### config.mk
export PLATFORM = ihp-sg13g2
export DESIGN_NAME = axis_video_sink
export DESIGN_NICKNAME = d
export VERILOG_FILES = /design/src/rtl/vid_axis_pkg.sv /design/src/rtl/axis_bp_lfsr.sv /design/src/rtl/axis_video_sink.sv
export SDC_FILE = /design/constraint.sdc
export NUM_CORES = 1
export LEC_CHECK = 0
export BUFFER_PORTS_ARGS = -buffer_cell sg13g2_buf_2
export CAP_MARGIN = 20
export CORE_UTILIZATION = 55
export DETAILED_ROUTE_END_ITERATION = 10
export GPL_TIMING_DRIVEN = 0
export PLACE_DENSITY = 0.76
export SYNTH_ARGS = -nofsm -noshare
export SYNTH_HDL_FRONTEND = slang
export SYNTH_HIERARCHICAL = 1
export SYNTH_SLANG_ARGS = --single-unit
export TNS_END_PERCENT = 10
### constraint.sdc
create_clock -name clk_in -period 4 [get_ports clk_in]
set_clock_uncertainty 0.2 [all_clocks]
set_input_delay 1.2 -clock clk_in [delete_from_list [all_inputs] [get_ports clk_in]]
set_output_delay 1.2 -clock clk_in [all_outputs]
set_load 0.03 [all_outputs]
### src/rtl/vid_axis_pkg.sv
// Shared constants and types for the AXI4-Stream video sink: default geometry,
// backpressure LFSR constants and the frame-tracking state encoding.
package vid_axis_pkg;

  localparam int unsigned DEF_H_ACTIVE = 1920;
  localparam int unsigned DEF_V_ACTIVE = 1080;
  localparam int unsigned DEF_DATA_W   = 24;

  localparam logic [15:0] LFSR_SEED = 16'hACE1;
  // Taps 16,14,13,11 expressed as bit positions of a right-shifting register.
  localparam logic [15:0] LFSR_TAP_MASK = 16'h002D;

  typedef enum logic {
    StIdle,
    StActive
  } vid_state_e;

  function automatic logic [15:0] lfsr_step(input logic [15:0] cur);
    return {^(cur & LFSR_TAP_MASK), cur[15:1]};
  endfunction

endpackage

### src/rtl/axis_bp_lfsr.sv
// Backpressure generator: free-running 16-bit Fibonacci LFSR and a registered
// ready that is held high when backpressure is disabled.
module axis_bp_lfsr
  import vid_axis_pkg::*;
(
  input  logic clk_in,
  input  logic reset,
  input  logic cfg_bp_en,
  output logic ready
);

  logic [15:0] lfsr_q;
  logic        started_q;
  logic        ready_q;
  logic        ready_d;

  // started_q holds ready low for one extra edge after reset release.
  always_comb begin
    ready_d = started_q & (~cfg_bp_en | lfsr_q[0] | lfsr_q[1]);
  end

  always_ff @(posedge clk_in or posedge reset) begin
    if (reset) begin
      lfsr_q    <= LFSR_SEED;
      started_q <= 1'b0;
      ready_q   <= 1'b0;
    end else begin
      lfsr_q    <= lfsr_step(lfsr_q);
      started_q <= 1'b1;
      ready_q   <= ready_d;
    end
  end

  assign ready = ready_q;

endmodule

### src/rtl/axis_video_sink.sv
// AXI4-Stream video sink and frame checker: tracks line/frame geometry,
// accumulates a per-frame checksum and raises sticky framing error flags.
module axis_video_sink
  import vid_axis_pkg::*;
#(
  parameter int unsigned H_ACTIVE = DEF_H_ACTIVE,
  parameter int unsigned V_ACTIVE = DEF_V_ACTIVE,
  parameter int unsigned DATA_W   = DEF_DATA_W
) (
  input  logic              clk_in,
  input  logic              reset,
  input  logic [DATA_W-1:0] s_tdata,
  input  logic              s_tvalid,
  input  logic              s_tlast,
  input  logic              s_tuser,
  output logic              s_tready,
  input  logic              cfg_bp_en,
  input  logic              err_clr,
  output logic              frame_done,
  output logic [15:0]       frame_cnt,
  output logic [31:0]       frame_sum,
  output logic              err_early_eol,
  output logic              err_late_eol,
  output logic              err_sof
);

  localparam logic [15:0] HLen = 16'(H_ACTIVE);
  localparam logic [15:0] VLen = 16'(V_ACTIVE);

  vid_state_e  state_q, state_d;
  logic [15:0] x_q, x_d;
  logic [15:0] y_q, y_d;
  logic [31:0] sum_q, sum_d;
  logic        frame_done_q, frame_done_d;
  logic [15:0] frame_cnt_q, frame_cnt_d;
  logic [31:0] frame_sum_q, frame_sum_d;
  logic        early_q, early_d;
  logic        late_q, late_d;
  logic        sof_q, sof_d;

  logic        ready;
  logic        xfer;
  logic [31:0] pix;
  logic        count_beat;
  logic [15:0] x_new;
  logic [15:0] y_base;
  logic [15:0] y_inc;
  logic [31:0] sum_new;
  logic        set_early, set_late, set_sof;

  axis_bp_lfsr u_bp (
    .clk_in    (clk_in),
    .reset     (reset),
    .cfg_bp_en (cfg_bp_en),
    .ready     (ready)
  );

  assign xfer = s_tvalid & ready;
  assign pix  = 32'(s_tdata);

  always_comb begin
    state_d      = state_q;
    x_d          = x_q;
    y_d          = y_q;
    sum_d        = sum_q;
    frame_done_d = 1'b0;
    frame_cnt_d  = frame_cnt_q;
    frame_sum_d  = frame_sum_q;
    count_beat   = 1'b0;
    x_new        = x_q + 16'd1;
    y_base       = y_q;
    sum_new      = sum_q + pix;
    set_early    = 1'b0;
    set_late     = 1'b0;
    set_sof      = 1'b0;

    if (xfer) begin
      if (s_tuser) begin
        // A tuser inside a frame drops the partial frame and restarts here.
        set_sof    = (state_q == StActive);
        count_beat = 1'b1;
        x_new      = 16'd1;
        y_base     = 16'd0;
        sum_new    = pix;
      end else if (state_q == StIdle) begin
        set_sof = 1'b1;
      end else begin
        count_beat = 1'b1;
      end
    end

    y_inc = y_base + 16'd1;

    if (count_beat) begin
      state_d   = StActive;
      x_d       = x_new;
      y_d       = y_base;
      sum_d     = sum_new;
      set_early = s_tlast && (x_new < HLen);
      set_late  = !s_tlast && (x_new == HLen);
      if (s_tlast || (x_new == HLen)) begin
        x_d = 16'd0;
        y_d = y_inc;
        if (y_inc == VLen) begin
          state_d      = StIdle;
          y_d          = 16'd0;
          frame_done_d = 1'b1;
          frame_sum_d  = sum_new;
          frame_cnt_d  = frame_cnt_q + 16'd1;
        end
      end
    end

    // A new error in the same cycle as err_clr wins.
    early_d = (early_q & ~err_clr) | set_early;
    late_d  = (late_q & ~err_clr) | set_late;
    sof_d   = (sof_q & ~err_clr) | set_sof;
  end

  always_ff @(posedge clk_in or posedge reset) begin
    if (reset) begin
      state_q      <= StIdle;
      x_q          <= 16'd0;
      y_q          <= 16'd0;
      sum_q        <= 32'd0;
      frame_done_q <= 1'b0;
      frame_cnt_q  <= 16'd0;
      frame_sum_q  <= 32'd0;
      early_q      <= 1'b0;
      late_q       <= 1'b0;
      sof_q        <= 1'b0;
    end else begin
      state_q      <= state_d;
      x_q          <= x_d;
      y_q          <= y_d;
      sum_q        <= sum_d;
      frame_done_q <= frame_done_d;
      frame_cnt_q  <= frame_cnt_d;
      frame_sum_q  <= frame_sum_d;
      early_q      <= early_d;
      late_q       <= late_d;
      sof_q        <= sof_d;
    end
  end

  assign s_tready      = ready;
  assign frame_done    = frame_done_q;
  assign frame_cnt     = frame_cnt_q;
  assign frame_sum     = frame_sum_q;
  assign err_early_eol = early_q;
  assign err_late_eol  = late_q;
  assign err_sof       = sof_q;

endmodule

### Yosys cells after proc, flatten, opt, wreduce, memory -nomap -nowiden

Index checks and enable logic that the tools add are counted.

* equal/unequal tests: 2
* bitwise operators: 12
* mux-type cells: 22
* shift operators: 0
* divide/modulo/power cells: 0
* $mul: 0
* order comparisons: 1
* add/subtract/negate cells: 4
* reductions and logical operators: 6

Operator list (count)
* two-way mux 16 bit: 7
* two-way mux 32 bit: 2
* adder 16 x 1 -> 16 bit (second input constant): 3
* adder 32 x 24 -> 32 bit: 1
* == test 16 x 11 -> 1 bit (second input constant): 2
* < comparator 16 x 11 -> 1 bit (second input constant): 1
* parity 16 bit: 1
* two-way mux 1 bit: 13
* bitwise AND 1 bit: 5
* bitwise OR 1 bit: 5
* AND reduction 3 bit: 1
* logical AND 1 bit: 2
* NOT 1 bit: 2
* logical NOT 1 bit: 1
* logical OR 1 bit: 1

* register bits: 135
* bits in read-only memories: 0
* bits in writable memories: 0
* memories: 0
* bits in latches: 0
* input bits: 31

### Depth between registers and ports, before layout

Gate-level depths: netlist of run 1.

* depth after elaboration: 7
* mapped depth: 17

### Modules after synthesis

Netlist of run 1, hierarchy kept.

Modules (own cells, without submodules)
* axis_video_sink: times used 1, cells each 992, area an instance 13986.8 um2
* axis_bp_lfsr: times used 1, cells each 33, area an instance 1003.4 um2

### Worst setup path after synthesis of run 1

No wires, ideal clock.

* path kind: input to register
* from: input s_tuser
* to: register frame_cnt_q[15] (netlist: frame_cnt[15])
* slack: 0.600 ns
* arrival: 3.074 ns
* cell stages on the path: 16
* setup time: 0.126 ns
* data required time: 3.674 ns
* cell sequence: buf_4 and3_2 buf_4 nor4_2 and4_1 mux2_2 nand4_1 buf_2 nor3_2 and4_1 buf_4 and3_1 buf_2 nand4_1 or2_1 xnor2_1

* cells in the longest elaborated chain, start to end: 5
* elaborated cells between the ends (all ways): 11
* those cells by class: add/sub: 1; eq/ne: 2; mux: 6; reduce/logical: 2

RTL lines
* from (decl): line axis_video_sink.sv:15 `input logic s_tuser,`
* two-way mux 16 bit: line axis_video_sink.sv:78 `if (s_tuser) begin`
* two-way mux 16 bit: line axis_video_sink.sv:77 `if (xfer) begin`
* adder 16 x 1 -> 16 bit or == test 16 x 11 -> 1 bit (tied branches): line axis_video_sink.sv:92, axis_video_sink.sv:101
* == test 16 x 11 -> 1 bit or logical OR 1 bit (tied branches): line axis_video_sink.sv:104, axis_video_sink.sv:101
* AND reduction 3 bit (no source line) (*)
* to (signal assigned): line axis_video_sink.sv:138 `frame_cnt_q <= frame_cnt_d;`
* to (decl): line axis_video_sink.sv:35 `logic [15:0] frame_cnt_q, frame_cnt_d;`

Every way passes the cells marked *; elsewhere a longest branch is shown, timed or not.
A chain may end at the register's enable or synchronous reset.

### Worst setup path in the final report of run 1

* from: input s_tuser
* to: register frame_sum_q[0] (netlist: frame_sum[0])

* cells in the longest elaborated chain, start to end: 5
* elaborated cells between the ends (all ways): 13
* those cells by class: add/sub: 1; eq/ne: 2; mux: 8; reduce/logical: 2

RTL lines
* two-way mux 16 bit: line axis_video_sink.sv:78
* two-way mux 16 bit: line axis_video_sink.sv:77
* adder 16 x 1 -> 16 bit or == test 16 x 11 -> 1 bit (tied branches): line axis_video_sink.sv:92, axis_video_sink.sv:101
* == test 16 x 11 -> 1 bit or logical OR 1 bit (tied branches): line axis_video_sink.sv:104, axis_video_sink.sv:101
* AND reduction 3 bit (no source line)
* to (signal assigned): line axis_video_sink.sv:139 `frame_sum_q <= frame_sum_d;`
* to (decl): line axis_video_sink.sv:36 `logic [31:0] frame_sum_q, frame_sum_d;`

Several ways; a longest one is shown, not always the timed one.

==> results of run 1 <==
-- layer usage --
| metal | track usage, % | vias to the layer above | routed length [um] | part of all wire (%) |
|---|---|---|---|---|
| Metal4 | 0.642 | 0 | 2150 | 6.4 |
| Metal2 | 27.0 | 3596 | 16000 | 48 |
| Metal3 | 18.7 | 280 | 15400 | 46 |
| Metal1 | - | 3958 | - | - |
| Metal5 | 0 | - | 0 | 0 |
-- worst paths after layout --
check | startpoint | to | slack [ns]
worst max-delay path | s_tuser | frame_sum[0] | 0.42
worst min-delay path | u_bp/lfsr_q[4] | u_bp/lfsr_q[3] | 0.004
worst max register to register | x_q[0] | frame_sum[0] | 1.00
worst min register to register | u_bp/lfsr_q[4] | u_bp/lfsr_q[3] | 0.004
max in group asynchronous | reset | sum_q[11] | 1.70
min in group asynchronous | reset | u_bp/lfsr_q[9] | 0.88
-- where the power goes --
group	switching, mW	internal [mW]	total (mW)
clock network	0.506	1.19	1.70
registers	0.0703	2.03	2.10
logic	0.686	0.495	1.18
-- flip-flops by register name, indices dropped and copies added (netlist names) --
| signal | count |
|---|---|
| frame_sum | 32 |
| sum_q | 32 |
| frame_cnt | 16 |
| u_bp/lfsr_q | 16 |
| x_q | 16 |
| y_q | 16 |
| err_early_eol | 1 |
| err_late_eol | 1 |
| err_sof | 1 |
| frame_done | 1 |
| state_q | 1 |
| u_bp/ready | 1 |
| u_bp/started_q | 1 |
-- metrics by stage --
step | util (%) | worst slack (ns)
3_3_place_gp | 58.3 | -0.556
5_1_grt | 66.0 | 0.224
3_5_place_dp | 60.1 | 0.0608
4_1_cts | 66.0 | 0.439
2_1_floorplan | - | 0.387
6_report | 66.0 | 0.423
-- what timing repair did --
action,4_1_cts,5_1_grt
setup buffers,0,0
setup endpoints to repair,0,0
hold buffers,3,0
hold endpoints to repair,3,0
resized for setup,0,0
-- final cells by class --
class / instances / area [um2] / share of cell area (%)
clock buffer: 49 / 1500 / 8.52
sequential: 135 / 6610 / 37.4
timing repair buffer: 135 / 1130 / 6.39
multi-input combinational: 737 / 7290 / 41.3
clock inverter: 7 / 38.1 / 0.216
tie: 1 / 7.26 / 0.0411
inverter: 51 / 278 / 1.57
buffer: 101 / 798 / 4.52
-- critical path, cell delays in order --
cell	delay (ns)
buf_4	0.07
and3_2	0.10
buf_4	0.09
nor4_2	0.23
and4_1	0.22
mux2_2	0.19
nand4_1	0.05
buf_2	0.12
or2_1	0.09
buf_1	0.20
buf_1	0.16
buf_1	0.24
buf_1	0.20
buf_1	0.27
nand2_1	0.12
o21ai_1	0.05
-- kinds of logic (layout without fill, tap and decap cells) --
family	after synthesis	in the layout	share of synthesized area [%]
AO/OA/AOI/OAI	251	251	16.4
AND/OR/NAND/NOR	404	404	23.9
buffers and inverters	152	343	7.18
flip-flops	135	135	44.1
multiplexers	15	15	1.83
XOR/XNOR	67	67	6.49
other	1	1	0.0484
-- placed cells by master (no fill, tap or decap), types with 2 or more instances in the layout --
cell           Yosys  final
buf_1             86    151
o21ai_1          141    141
dfrbpq_1         135    135
nand2_1          127    127
buf_2              8     75
a21oi_1           63     63
inv_1             51     58
nor2_1            52     52
nand3_1           52     52
xnor2_1           46     46
nor3_1            34     34
buf_8              0     33
and2_1            27     27
xor2_1            21     21
nand2b_1          20     20
a21o_1            19     19
buf_16             0     16
or2_1             15     15
mux2_1            14     14
nand4_1           14     14
a221oi_1          13     13
a22oi_1           11     11
or3_1             10     10
nor2b_1           10     10
and3_1             8      8
nand3b_1           8      8
and4_1             8      8
buf_4              7      7
nor4_1             7      7
or4_1              6      6
a21oi_2            4      4
dlygate4sd3_1      0      3
nor4_2             2      2
==> summary.md, run 1 <==
| Metric | Value |
|---|---|
| Syn_area_per_cell | about 15 um2 |
| Total negative slack | 0 ns |
| DR pass1 iterations | 4 |
| Rows | 43 |
| Max H-tree Level | 5 |
| Max-cap violations | 0 |
| DP HPWL | 25.3 mm |
| Post-synth top cells | o21ai_1, dfrbpq_1, nand2_1, buf_1, a21oi_1 |
| Num tapcells | 0 |
| WHS Path Cells | 0 |
| Core Area | ~27000 um2 |
| Tot Pwr | approximately 5.0 mW |
| Critical-path maximum fanout | 8 |
| Worst-margin pin slew | between 0.3 and 0.4 ns |
| Root Driver | buf_8 |
| Min cycle time layout | 3.58 ns |
| Initial antenna violation count | 0 |
| Area Growth Syn to Fin | 17.8% |
| Finished Cell Area | between 15000 and 20000 um2 |
| Syn. warnings | 4 |
| Placed Area | ~16000 um2 |
| Area leader, netlist | dfrbpq_1 |
| Reg clk slew, reported paths | around 0.02 ns |
| Port Buffers | between 60 and 70 |
| # DRC | 0 |
| RePlAce Congestion | 0.472 |
| # setup viols final | 0 |
| Share of cells above drive strength 1 | between 10% and 20% |
| Drt initial violations | approximately 590 |
| Via count | between 7k and 8k |
| #FFs+latches synth | ~140 |
| Fmax | between 200 and 300 MHz |
| Crit path capture type | flip-flop |
| Cell leakage power | approximately 680 nW |
| Largest net degree at the start of global routing | 17 |
| Hold Slack | approximately 0.0044 ns |
| Filler cells | around 1.4k |
| Synth Cell Area | around 15000 um2 |
| Die Ht | between 200 and 250 um |
| CTS tree | built |
| DR WL/cell | ~28 um |
| Chip Width | 200 um |
| RSZ-0062 raised after global routing | no |
| CP startpoint kind | input pin |
| Clock latency on the worst-skew pair | roughly 0.37 ns |
| Net count after synthesis | approximately 1.1k |
| Final ANT Viol Nets | 0 |
| Final nets | ~1.2k |
| Vias per inst | 6.44 |
| Slew Limit Fails | 0 |
| Clock buffer depth | 3 |
| Antenna Cells | 0 |
| Clock sinks | around 140 |
| Critical path type | input pin to flip-flop |
| Total congestion overflow | 0 |
| CP arrival | ~3.6 ns |
| Sequential area share after synthesis | roughly 44% |
| Critical Path RT | 4.03 ns |
| Routed wire length | 33.6 mm |
| Layout Cells excl Fill | between 1k and 1.5k |
| Distinct cells, synth | 36 |
| Pins over their fanout limit | 1 |
| Worst hold path class | flip-flop to flip-flop |
| Top cell type's share of synthesized area | between 40% and 50% |
| Endpoints failing hold | 0 |
| Final period utilization | roughly nine tenths |
| Relative slew slack | between 80% and 90% |
| Reg2Reg Depth | 17 |
| Dpl cells | 1157 |
| Failing checks | fanout limit |
| Outcome | complete, but fails checks |
| Top-count cell post-synth | o21ai_1 |
| Cts bufs inserted | 49 |
| GRT Total Usage | between 10 and 15% |
| Power per cell area | roughly 280 nW/um2 |
| Vias in the first global route | ~7.8k |
| Starting Density | a little under three fifths |
| Most used DFF post-synth | dfrbpq_1 |
| First-pass GRT wire length | roughly 52 mm |
| Die area | about 40000 um2 |
| Ports | 84 |
| Synth area leaders | dfrbpq_1, o21ai_1, nand2_1 |
| Worst vdd ir | approximately 6.1 mV |
| Gate Count Post-Synth | a little over 1k |
Note: power is estimated with default switching activity, not from simulation.
==> run 2: changes to the inputs <==
--- a/config.mk
+++ b/config.mk
@@ -7,10 +7,10 @@
 export LEC_CHECK = 0
 export BUFFER_PORTS_ARGS = -buffer_cell sg13g2_buf_2
 export CAP_MARGIN = 20
-export CORE_UTILIZATION = 55
+export CORE_UTILIZATION = 54
 export DETAILED_ROUTE_END_ITERATION = 10
 export GPL_TIMING_DRIVEN = 0
-export PLACE_DENSITY = 0.76
+export PLACE_DENSITY = 0.78
 export SYNTH_ARGS = -nofsm -noshare
 export SYNTH_HDL_FRONTEND = slang
 export SYNTH_HIERARCHICAL = 1
==> constraint.sdc (replaced) <==
create_clock -name clk_in -period 3.2 [get_ports clk_in]
set_clock_uncertainty 0.2 [all_clocks]
set_input_delay 0.96 -clock clk_in [delete_from_list [all_inputs] [get_ports clk_in]]
set_output_delay 0.96 -clock clk_in [all_outputs]
set_load 0.03 [all_outputs]
==> summary.md, run 2 (synthesis gave the netlist of run 1 again) <==
| Metric | Value |
|---|---|
| Power per cell area | 353 nW/um2 |
| Net Switching | around 1.6 mW |
| Layout Cells excl Fill | ~1.2k |
| GRT Total Usage | a little under an eighth |
| Hold Slack | -0.00517 ns |
| CP startpoint kind | input pin |
| Crit-path cells | buf_2 > a21oi_2 > a221oi_1 > buf_2 > a221oi_1 > buf_4 > o21ai_1 > buf_2 > a22oi_1 > o21ai_1 > a221oi_1 > buf_4 > o21ai_1 > a21oi_2 > mux2_1 > a221oi_1 |
| Area Growth Syn to Fin | 17.9% |
| Final nets | 1243 |
| DP HPWL | between 20 and 30 mm |
| Setup ws final | approximately 0.078 ns |
| Reg2Reg Depth | 16 |
| Clock sinks | 135 |
| Clock latency on the worst-skew pair | between 0.3 and 0.4 ns |
| Starting Density | a little under three fifths |
| Cts bufs inserted | 49 |
| Die area | 40600 um2 |
| Share of cells above drive strength 1 | approximately 12% |
| Filler cells | about 1.4k |
| Port Buffers | between 60 and 70 |
| # DRC | 0 |
| Failing checks | hold timing, fanout limit |
| Die Ht | just over 200 um |
| WHS Path Cells | 0 |
| Worst hold path class | flip-flop to flip-flop |
| Dpl cells | between 1k and 1.5k |
| CTS tree | built |
| Chip Width | about 200 um |
| Largest net degree at the start of global routing | 17 |
| Int Pwr | approximately 4.6 mW |
| Rows | 43 |
| Most common cell after layout, fill and taps aside | buf_1 |
| Vias per inst | about 6.5 |
| Antenna Cells | 0 |
| Layout Utilization | about two thirds |
| Num tapcells | 0 |
| Switch share | approximately a quarter |
| Clock power share | 33.9% |
| Via count | around 7.9k |
| Worst-margin pin slew | about 0.34 ns |
| Outcome | complete, but fails checks |
| Drt initial violations | between 600 and 700 |
| Total congestion overflow | 0 |
| Final period utilization | a little over nine tenths |
| First-pass GRT wire length | ~53 mm |
| Worst slack at placement | -0.461 ns |
| Clock buffer depth | 3 |
| CP most frequent cell | a221oi_1 |
| Crit path max-delay family | compound AO/OA/AOI/OAI gates |
| Crit Reg-Reg Startpoint | x_q[0] |
| RePlAce Congestion | roughly 0.5 |
| Relative slew slack | about 87% |
| Buf/Inv on CP | 5 |
| CP peak stage delay | ~0.20 ns |
| Crit path capture type | flip-flop |
| Hold endpoint | u_bp/lfsr_q[3] |
| Critical-path maximum fanout | 6 |
| Max-cap violations | 0 |
| Ports | between 80 and 90 |
| Cell leakage power | slightly below 700 nW |
| Final ANT Viol Nets | 0 |
| Core Area | about 27000 um2 |
| Fmax | roughly 320 MHz |
| # setup viols final | 0 |
| Worst vdd ir | 10.7 mV |
| Slew Limit Fails | 0 |
| Pins over their fanout limit | 1 |
| Endpoints failing hold | 2 |
| Critical Path RT | ~3.2 ns |
| Reg clk slew, reported paths | roughly 0.030 ns |
| Critical path type | input pin to flip-flop |
| Root Driver | buf_8 |
| DR WL/cell | between 20 and 30 um |
| Min cycle time layout | approximately 3.1 ns |
| R2R setup slack | just under 0.4 ns |
| Min-delay src | u_bp/lfsr_q[4] |
| Most frequent cells in the layout | buf_1, o21ai_1, dfrbpq_1, nand2_1, buf_2 |
| Max H-tree Level | 5 |
| R2r endpoint | frame_sum[4] |
| RSZ-0062 raised after global routing | yes |
| DR pass1 iterations | 4 |
| Initial antenna violation count | 0 |
| Vias in the first global route | around 7.8k |
| CP max stage cell | a221oi_1 |
| CP arrival | approximately 3.2 ns |
| Seq pwr share | about 42% |
| Comb pwr share | a little under a quarter |
| Routed wire length | approximately 34 mm |
run 2: cell count changes in the layout (fill, tap and decap cells not counted):
cell           change
dlygate4sd3_1      -2
nor3_2             +2
inv_2              +1
buf_2              +4
a21oi_1            -1
a21oi_2            +1
nor3_1             -2
buf_1              -1
inv_1              -1
run 2: final cells by class:
| cell class | instances | area (um2) | share of cell area (%) |
|---|---|---|---|
| sequential | 135 | 6610 | 37.4 |
| clock inverter | 7 | 38.1 | 0.216 |
| timing repair buffer | 137 | 1130 | 6.40 |
| multi-input combinational | 737 | 7310 | 41.4 |
| clock buffer | 49 | 1500 | 8.51 |
| tie | 1 | 7.26 | 0.0411 |
| buffer | 100 | 791 | 4.47 |
| inverter | 51 | 279 | 1.58 |
run 2: worst max path at each step:
| stage | from | to | depth (start not counted) |
|---|---|---|---|
| after floorplan | s_tuser | frame_cnt[15] | 16 |
| after global placement | s_tdata[0] | sum_q[18] | 16 |
| after detailed placement | s_tuser | frame_sum[4] | 16 |
| after CTS | s_tuser | frame_sum[4] | 16 |
| after global routing | s_tdata[0] | sum_q[18] | 17 |
| final | s_tdata[0] | sum_q[18] | 16 |
run 2: repair_timing:
action / 4_1_cts / 5_1_grt
setup endpoints to repair: 8 / 30
endpoints found under the hold margin: 1 / 0
resized for setup: 3 / 4
hold buffers: 1 / 0
pin swaps: 0 / 5
cloned: 0 / 0
setup buffers: 0 / 5
run 2: per-layer routing:
metal	wire length (um)	up-vias	global-route usage (%)
Metal4	2750	4	0.553
Metal1	-	3959	-
Metal5	61	-	0
Metal3	15300	341	17.8
Metal2	16200	3592	27.8
run 2: per-stage QoR:
stage	instance area [um2]	TNS, ns	power (mW)
2_1_floorplan	15000	0	3.78
3_3_place_gp	15600	-7.18	4.00
3_5_place_dp	16100	-11.39	4.08
4_1_cts	17600	0	6.20
5_1_grt	17700	-0.0540	6.50
6_report	17700	0	6.24
run 2: worst reg2reg max path: stages (launching register included):
cell      delay (ns)
dfrbpq_1        0.17
buf_4           0.10
and4_1          0.13
buf_2           0.11
and4_1          0.17
buf_4           0.11
and4_1          0.15
buf_2           0.09
mux2_1          0.10
a21oi_1         0.15
nand2b_1        0.14
or2_1           0.26
buf_1           0.14
buf_2           0.14
buf_1           0.17
buf_2           0.18
o21ai_1         0.14
run 2: power by group through the flow:
stage          logic [mW]  registers (mW)  clock network [mW]
2_1_floorplan        1.16            2.62                   0
3_3_place_gp         1.36            2.64                   0
3_5_place_dp         1.44            2.64                   0
4_1_cts              1.45            2.62                2.12
5_1_grt              1.66            2.64                2.21
6_report             1.50            2.63                2.12
